File: config.mk
export PLATFORM = asap7
export DESIGN_NAME = lane_done_collector
export DESIGN_NICKNAME = d
export VERILOG_FILES = /design/src/rtl/lane_done_collector.sv
export SDC_FILE = /design/constraint.sdc
export NUM_CORES = 1
export LEC_CHECK = 0
export ABC_AREA = 1
export BUFFER_PORTS_ARGS = -buffer_cell BUFx2_ASAP7_75t_R
export CORE_MARGIN = 2
export CORE_UTILIZATION = 40
export CORNER = BC
export CTS_CLUSTER_DIAMETER = 8
export DETAILED_ROUTE_END_ITERATION = 8
export PLACE_DENSITY = 0.75
export REMOVE_ABC_BUFFERS = 1
export SLEW_MARGIN = 20
export SYNTH_ARGS = -nofsm -noshare
export SYNTH_HDL_FRONTEND = slang
export SYNTH_SLANG_ARGS = --single-unit
File: constraint.sdc
# times in ps, capacitances in fF
create_clock -name clk -period 290 [get_ports clk]
set_clock_uncertainty 5 [all_clocks]
set_input_delay 14.5 -clock clk [delete_from_list [all_inputs] [get_ports clk]]
set_output_delay 14.5 -clock clk [all_outputs]
set_load 2 [all_outputs]
File: src/rtl/lane_done_collector.sv
// -----------------------------------------------------------------------------
// lane_done_collector
//
// Per-round completion tracker for the conv-layer PE array. A round begins on
// start_i, which loads the participating-lane mask. Done flags from each lane
// are captured sticky. all_done_o rises once every participating lane has
// reported, and it stays high until the layer sequencer acknowledges it.
//
// Optional feature macro: LDC_TIMEOUT_EN
//   When defined, a watchdog limits how long a round may stay in COLLECT. A
//   round that expires ends in DONE with timeout_o=1.
//   When undefined, no counter is built and timeout_o is tied to 0.
//
// Ports
//   clk            clock; all logic is on the rising edge
//   rst            synchronous, active-high reset
//   start_i        begin a new round: clear the flags and load lane_mask_i
//   lane_mask_i    1 = lane participates (sampled only with start_i)
//   lane_done_i    per-lane done, either a pulse or a level
//   ack_i          sequencer accepts the result (acts only in DONE)
//   all_done_o     high in DONE until acknowledged
//   busy_o         high while collecting
//   timeout_o      high in DONE when the watchdog ended the round
//   done_vec_o     sticky flags; masked-off lanes read 1
//   pending_cnt_o  participating lanes not yet done
// -----------------------------------------------------------------------------
module lane_done_collector #(
    parameter int LANES     = 9,
    parameter int TMO_W     = 16,
    parameter int TMO_LIMIT = 1000
) (
    input  logic                       clk,
    input  logic                       rst,
    input  logic                       start_i,
    input  logic [LANES-1:0]           lane_mask_i,
    input  logic [LANES-1:0]           lane_done_i,
    input  logic                       ack_i,
    output logic                       all_done_o,
    output logic                       busy_o,
    output logic                       timeout_o,
    output logic [LANES-1:0]           done_vec_o,
    output logic [$clog2(LANES+1)-1:0] pending_cnt_o
);

    localparam int CW = $clog2(LANES+1);

    typedef enum logic [1:0] {
        S_IDLE    = 2'd0,
        S_COLLECT = 2'd1,
        S_DONE    = 2'd2
    } state_t;

    state_t           state_q, state_d;
    logic             all_done_q, all_done_d;
    logic             busy_q, busy_d;
    logic [LANES-1:0] done_vec_q, done_vec_d;
    logic [CW-1:0]    pend_q, pend_d;
    logic [LANES-1:0] nxt;
    logic             load;

    function automatic logic [CW-1:0] popcount(input logic [LANES-1:0] v);
        logic [CW-1:0] c;
        c = '0;
        for (int i = 0; i < LANES; i++) begin
            c = c + CW'(v[i]);
        end
        return c;
    endfunction

`ifdef LDC_TIMEOUT_EN
    logic [TMO_W-1:0] wdog_q, wdog_d;
    logic             timeout_q, timeout_d;
`else
    // The watchdog parameters have no effect in this build.
    logic unused_tmo;
    assign unused_tmo = ^{TMO_W[0], TMO_LIMIT[0]};
`endif

    always_comb begin
        state_d    = state_q;
        all_done_d = all_done_q;
        busy_d     = busy_q;
        done_vec_d = done_vec_q;
        pend_d     = pend_q;
        load       = 1'b0;
        nxt        = done_vec_q | lane_done_i;
`ifdef LDC_TIMEOUT_EN
        wdog_d     = wdog_q;
        timeout_d  = timeout_q;
`endif

        case (state_q)
            S_IDLE: begin
                if (start_i) begin
                    load = 1'b1;
                end
            end
            S_COLLECT: begin
                if (start_i) begin
                    // A restart discards any lane_done seen on this edge.
                    load = 1'b1;
                end else begin
                    done_vec_d = nxt;
                    pend_d     = CW'(LANES) - popcount(nxt);
`ifdef LDC_TIMEOUT_EN
                    wdog_d     = wdog_q + 1'b1;
`endif
                    if (&nxt) begin
                        state_d    = S_DONE;
                        all_done_d = 1'b1;
                        busy_d     = 1'b0;
                    end
`ifdef LDC_TIMEOUT_EN
                    // Completion takes priority over expiry on the same edge.
                    else if (wdog_q == TMO_W'(TMO_LIMIT - 1)) begin
                        state_d    = S_DONE;
                        all_done_d = 1'b1;
                        busy_d     = 1'b0;
                        timeout_d  = 1'b1;
                    end
`endif
                end
            end
            S_DONE: begin
                if (ack_i) begin
                    all_done_d = 1'b0;
`ifdef LDC_TIMEOUT_EN
                    timeout_d  = 1'b0;
`endif
                    if (start_i) begin
                        load = 1'b1;
                    end else begin
                        // done_vec stays as it was so it can be read back.
                        state_d = S_IDLE;
                    end
                end
            end
            default: begin
                state_d = S_IDLE;
            end
        endcase

        if (load) begin
            state_d    = S_COLLECT;
            busy_d     = 1'b1;
            all_done_d = 1'b0;
            done_vec_d = ~lane_mask_i;
            pend_d     = popcount(lane_mask_i);
`ifdef LDC_TIMEOUT_EN
            wdog_d     = '0;
            timeout_d  = 1'b0;
`endif
        end
    end

    always_ff @(posedge clk) begin
        if (rst) begin
            state_q    <= S_IDLE;
            all_done_q <= 1'b0;
            busy_q     <= 1'b0;
            done_vec_q <= '0;
            pend_q     <= '0;
`ifdef LDC_TIMEOUT_EN
            wdog_q     <= '0;
            timeout_q  <= 1'b0;
`endif
        end else begin
            state_q    <= state_d;
            all_done_q <= all_done_d;
            busy_q     <= busy_d;
            done_vec_q <= done_vec_d;
            pend_q     <= pend_d;
`ifdef LDC_TIMEOUT_EN
            wdog_q     <= wdog_d;
            timeout_q  <= timeout_d;
`endif
        end
    end

    assign all_done_o    = all_done_q;
    assign busy_o        = busy_q;
    assign done_vec_o    = done_vec_q;
    assign pending_cnt_o = pend_q;
`ifdef LDC_TIMEOUT_EN
    assign timeout_o     = timeout_q;
`else
    assign timeout_o     = 1'b0;
`endif

endmodule

==> run_results.csv, run 1 <==
group,metric,value,unit
clocking,cts_buffer_depth,2,
route,first_pass_iters,3,
timing,rsz0062_at_grt,"no",
global_route,use_m4,1.25,%
layout,drive_above_1_share,38.2,%
timing,finalHoldViolations,0,
layout,fin_area,23.5,um^2
layout,antenna_cells,0,
yosys,async_reset_ff_share,0,%
yosys,netlist_instances,173,
yosys,ys_warn_count,1,
floorplan,dieArea,120,um^2
floorplan,die_w,11.0,um
yosys,synth.cell_area,19.5,um^2
yosys,synth_ff_type,"DFFHQNx1",
setup_path,criticalPathCategory,"input pin to flop",
timing,slew_violations,0,
run_status,outcome,"finished, final reports clean",
route,routed_via_density,5.52,
setup_path,worst_path_largest_cell_delay,50,ps
clocking,clock-sinks,17,
setup_path,cp-end-kind,"flop",
timing,fin_setup_tns,0,ps
route,routed_wirelength,402,um
global_route,grt_remaining_overflow,0,
timing,tightest_slew,74.1,ps
clocking,cts_htree_levels,1,
clocking,hold_buffers,4,
power,power_density,13200,nW/um^2
layout,fin_util,50.5,%
flow_run,max-cap-violations,0,
setup_path,required,310,ps
placed_design,io_buffers,36,
clocking,cts.repair_timing.setup_buffer_count,0,
placed_design,dp_hpwl,345,um
clocking,clock-root-buffer,"BUFx2",
route,drc,0,
floorplan,core-area,46.7,um^2
route,postRouteAntennaNets,0,
setup_path,critPathLaunchType,"input pin",
clocking,cts_tree,"built",
setup_path,cp_cell_sequence,"BUFx2, INVx1, FAx1, FAx1, FAx1, FAx1, INVx1, AND4x1, NAND2x1, AOI21x1, NAND2x1, AOI21x1",
route,dr_total_vias,1445,
layout,area_delta_synth_final,21.1,%
yosys,synth_seq_cells,17,
setup_path,crit_fanout,3,
route,drtIter0Drc,17,
timing,relSlewSlack,76.8,%
worst_hold_path,hp-class,"input pin to flop",
power,peakVddDrop,2.32,mV
yosys,synth_area_leaders,"DFFHQNx1 (25%), FAx1 (9.4%), NAND2x1 (9.0%)",
clocking,path_clk_slew,23,ps
yosys,yosys-top-cells-count,"INVx1 (35), NAND2x1 (20), DFFHQNx1 (17), OA21x2 (16)",
timing,max_freq,3730,MHz
setup_path,crit_family,"adder cells",
floorplan,row_count,25,
global_route,grt_max_degree,18,
global_route,grt_use_m3,7.87,%
yosys,synth.most_common_cell,"INVx1",
power,leakage,13.5,nW
global_route,grt_use_total,4.16,%
setup_path,arrival,288,ps
global_route,busiest_layer,"M2",
setup_path,crit_buf_inv,3,
yosys,synth.largest_area_cell,"DFFHQNx1",
global_route,use_m2,9.30,%
yosys,synth_top_area_share,25.5,%
timing,final.setup.worst_slack,21.9,ps
clocking,cts_buffers,3,
placed_design,dp_slack,-16.7,ps
clocking,clk_latency,33,ps
layout,nNetsFinal,244,
placed_design,placed_area,23.0,um^2
floorplan,die_y,11.0,um
clocking,ctsResizeCount,0,
yosys,ys_seq_area_share,25.5,%
timing,holdWs,1.96,ps
timing,setup_violations,0,
route,wire_per_inst,1.53,um
yosys,syn_area_per_cell,0.112,um^2
timing,period_needed,268,ps
yosys,ys_types,25,
floorplan,ioPinCount,38,
placed_design,place_congestion,0.507,
global_route,grt_pass1_vias,1362,
global_route,grt_pass1_wl,651,um
setup_path,cpMostUsedCell,"FAx1",
timing,fin_crit_sh,92.5,%
floorplan,start_util,41.7,%
setup_path,slowest_stage,"FAx1",
report_power, final:
part / leakage [nW] / switching [mW] / internal (mW)
clock: 0.174 / 0.0298 / 0.0185
sequential: 2.73 / 0.00394 / 0.0979
combinational: 10.6 / 0.0886 / 0.0725
registers in the layout, summed over array words and instances, names as in the netlist:
register and count:
done_vec_o 9, pending_cnt_o 4, all_done_o 1, busy_o 1, state_q 2
through the flow:
stage / power (mW) / instances
detailed placement: 0.266 / 254
global placement: 0.265 / 254
finish: 0.311 / 262
CTS: 0.314 / 262
floorplan: 0.238 / 168
global route: 0.323 / 262
layout make-up:
class	instances	area (um^2)
sequential	17	4.96
tap	50	1.46
clock buffer	4	0.292
inverter	44	2.08
fill	280	23.1
tie	1	0.0437
multi-input combinational	106	11.8
timing repair buffer	40	2.92
cells by family after synthesis:
logic type | Yosys count | synth area share [%]
flip-flops | 17 | 25.5
buffers and inverters | 49 | 13.6
XOR/XNOR | 4 | 3.30
other | 1 | 0.225
adder cells (fa/ha/maj) | 9 | 9.45
AO/OA/AOI/OAI | 47 | 25.0
AND/OR/NAND/NOR | 46 | 22.9
layer usage:
metal | routed length, um | up-vias
M7 | 0 | -
M4 | 33 | 25
M3 | 186 | 77
M5 | 20 | 0
M2 | 161 | 759
M1 | - | 584
M6 | 0 | 0
placed cells by master, fill, tap and decap left out, types with 2 or more instances in the layout:
master | netlist | final
AND2x2 | 2 | 2
AND3x1 | 2 | 2
AO21x1 | 13 | 13
AOI21x1 | 10 | 10
BUFx2 | 3 | 44
DFFHQNx1 | 17 | 17
FAx1 | 9 | 9
INVx1 | 35 | 35
INVx2 | 8 | 8
NAND2x1 | 20 | 20
NAND3x1 | 3 | 3
NOR2x1 | 13 | 13
NOR2x2 | 2 | 2
OA211x2 | 2 | 2
OA21x2 | 16 | 16
OAI21x1 | 6 | 6
OR2x2 | 2 | 2
XOR2x2 | 3 | 3
final timing paths:
check                 start               end  slack (ps)  cells past startpoint
max          lane_mask_i[1]  pending_cnt_o[3]          22                     12
min          lane_done_i[0]     done_vec_o[0]           2                      3
max reg2reg   done_vec_o[3]  pending_cnt_o[1]          25                     10
min reg2reg      all_done_o        all_done_o          31                      1
worst register-to-register path, stage delays in order (launching register included):
cell      delay [ps]
DFFHQNx1          41
INVx2              8
NOR2x1            15
FAx1              49
INVx1             15
NOR2x1            13
FAx1              52
OAI21x1           18
NAND2x1           12
AO21x1            20
AOI21x1            9
No activity file was read; power rests on OpenSTA's default activity.
==> run 2, diff against run 1 <==
Settings changed: REMOVE_ABC_BUFFERS 1 to default.
==> run 2 against run 1 <==
Total power rose by 6.0%. Largest cell class unchanged. Setup slack better by 5.3 ps. Core utilization up 0.53 points.
==> run_results.csv, run 2 (synthesized netlist as in run 1, its figures left out) <==
group,metric,value,unit
placed_design,placed_cells,255,
timing,finalHoldViolations,0,
timing,relSlewSlack,76.7,%
global_route,grt_pass1_wl,653,um
layout,drive_above_1_share,38.5,%
layout,largest_reg_flops,9,
timing,setup_violations,0,
floorplan,ioPinCount,38,
timing,period_needed,263,ps
timing,max_freq,3810,MHz
global_route,grt_remaining_overflow,0,
clocking,cts_buffer_depth,2,
clocking,clk_latency,34,ps
floorplan,die_y,11.0,um
setup_path,crit_buf_inv,3,
setup_path,ff2ff_setup_slack,28,ps
global_route,grt_pass1_vias,1441,
clocking,cts_htree_levels,1,
setup_path,required,310,ps
setup_path,crit_fanout,3,
setup_path,slowest_stage,"FAx1",
yosys,synth_fp_nets,204,
timing,final.setup.worst_slack,27.2,ps
route,drc,0,
route,drtIter0Drc,34,
layout,mostFrequentLayoutCell,"BUFx2",
layout,area_delta_synth_final,22.3,%
setup_path,cp_cell_sequence,"BUFx2, INVx1, FAx1, FAx1, FAx1, FAx1, INVx1, AND4x1, NAND2x1, AOI21x1, NAND2x1, AOI21x1",
route,postRouteAntennaNets,0,
floorplan,die_w,11.0,um
setup_path,critPathLaunchType,"input pin",
worst_hold_path,hold_depth,3,
timing,rsz0062_at_grt,"no",
setup_path,criticalPathCategory,"input pin to flop",
route,routed_wirelength,389,um
worst_hold_path,holdPathEnd,"done_vec_o[4]",
placed_design,placed_area,23.1,um^2
worst_hold_path,hp-class,"input pin to flop",
clocking,clock-sinks,17,
flow_run,max-cap-violations,0,
worst_hold_path,holdCritStartpoint,"lane_done_i[4]",
layout,antenna_cells,0,
power,power_density,13900,nW/um^2
layout,fin_cells,263,
power,peakVddDrop,3.06,mV
route,first_pass_iters,2,
timing,tightest_slew,74.7,ps
clocking,cts_buffers,3,
layout,fin_util,51.0,%
placed_design,dp_hpwl,335,um
route,routed_via_density,5.28,
setup_path,ff2ff_path_depth,10,
floorplan,core-area,46.7,um^2
timing,fin_setup_tns,0,ps
setup_path,timing.rr.start,"done_vec_o[1]",
setup_path,cpMostUsedCell,"FAx1",
timing,holdWs,2.55,ps
timing,fin_crit_sh,90.6,%
setup_path,worst_path_largest_cell_delay,50,ps
layout,final_cell_mix,"BUFx2 (43), INVx1 (35), NAND2x1 (20)",
placed_design,io_buffers,36,
placed_design,place_congestion,0.518,
run_status,outcome,"finished, final reports clean",
setup_path,worstReg2RegEnd,"pending_cnt_o[1]",
layout,nNetsFinal,245,
clocking,clock-root-buffer,"BUFx2",
route,wire_per_inst,1.48,um
floorplan,dieArea,120,um^2
setup_path,arrival,283,ps
floorplan,row_count,25,
placed_design,dp_slack,-11.7,ps
global_route,grt_max_degree,18,
clocking,path_clk_slew,24,ps
floorplan,start_util,41.7,%
layout,fin_area,23.8,um^2
power,leakage,13.8,nW
clocking,cts_tree,"built",
global_route,grt_use_total,4.09,%
route,dr_total_vias,1388,
timing,slew_violations,0,
setup_path,crit_family,"adder cells",
setup_path,cp-end-kind,"flop",
power,finalPower,330,uW
run 2: cell count changes in the layout (fill, tap and decap cells not counted):
| cell | before | now |
|---|---|---|
| BUFx2 | 44 | 43 |
| BUFx12 | 0 | 1 |
| BUFx3 | 0 | 1 |
run 2: what timing repair did:
item | CTS | global route
hold buffers | 4 | 0
endpoints found under the hold margin | 8 | 0
setup endpoints to repair | 0 | 0
gates resized for setup | 0 | 0
setup buffers | 0 | 0
run 2: final cells by class:
class,instances,area [um^2]
Inverter,44,2.08
Timing Repair Buffer,41,3.00
Tap cell,50,1.46
Clock buffer,4,0.452
Tie cell,1,0.0437
Fill cell,257,22.9
Multi-Input combinational cell,106,11.8
Sequential cell,17,4.96
run 2: how the worst max path moves through the flow:
stage	start	slack, ps	cells after the start	end
finish	lane_mask_i[1]	27	12	pending_cnt_o[3]
global route	done_vec_o[1]	6	10	pending_cnt_o[1]
CTS	done_vec_o[1]	26	10	pending_cnt_o[1]
detailed placement	lane_mask_i[1]	-12	12	pending_cnt_o[3]
global placement	lane_mask_i[1]	-8	12	pending_cnt_o[3]
floorplan	lane_mask_i[1]	13	11	pending_cnt_o[3]
run 2: layer usage:
layer,vias up,wire [um],track usage (%)
M1,586,-,-
M2,707,157,8.32
M3,73,175,7.94
M4,22,37,2.36
M5,0,18,1.25
M6,0,0,0
M7,-,0,0
run 2: worst min-delay path: stages:
cell and delay (ps):
BUFx2 11, AO21x1 14, OA21x2 16
run 2: where the power goes:
part	internal, mW	switching, mW
clock network	0.0373	0.0305
logic	0.0728	0.0877
registers	0.0980	0.00388
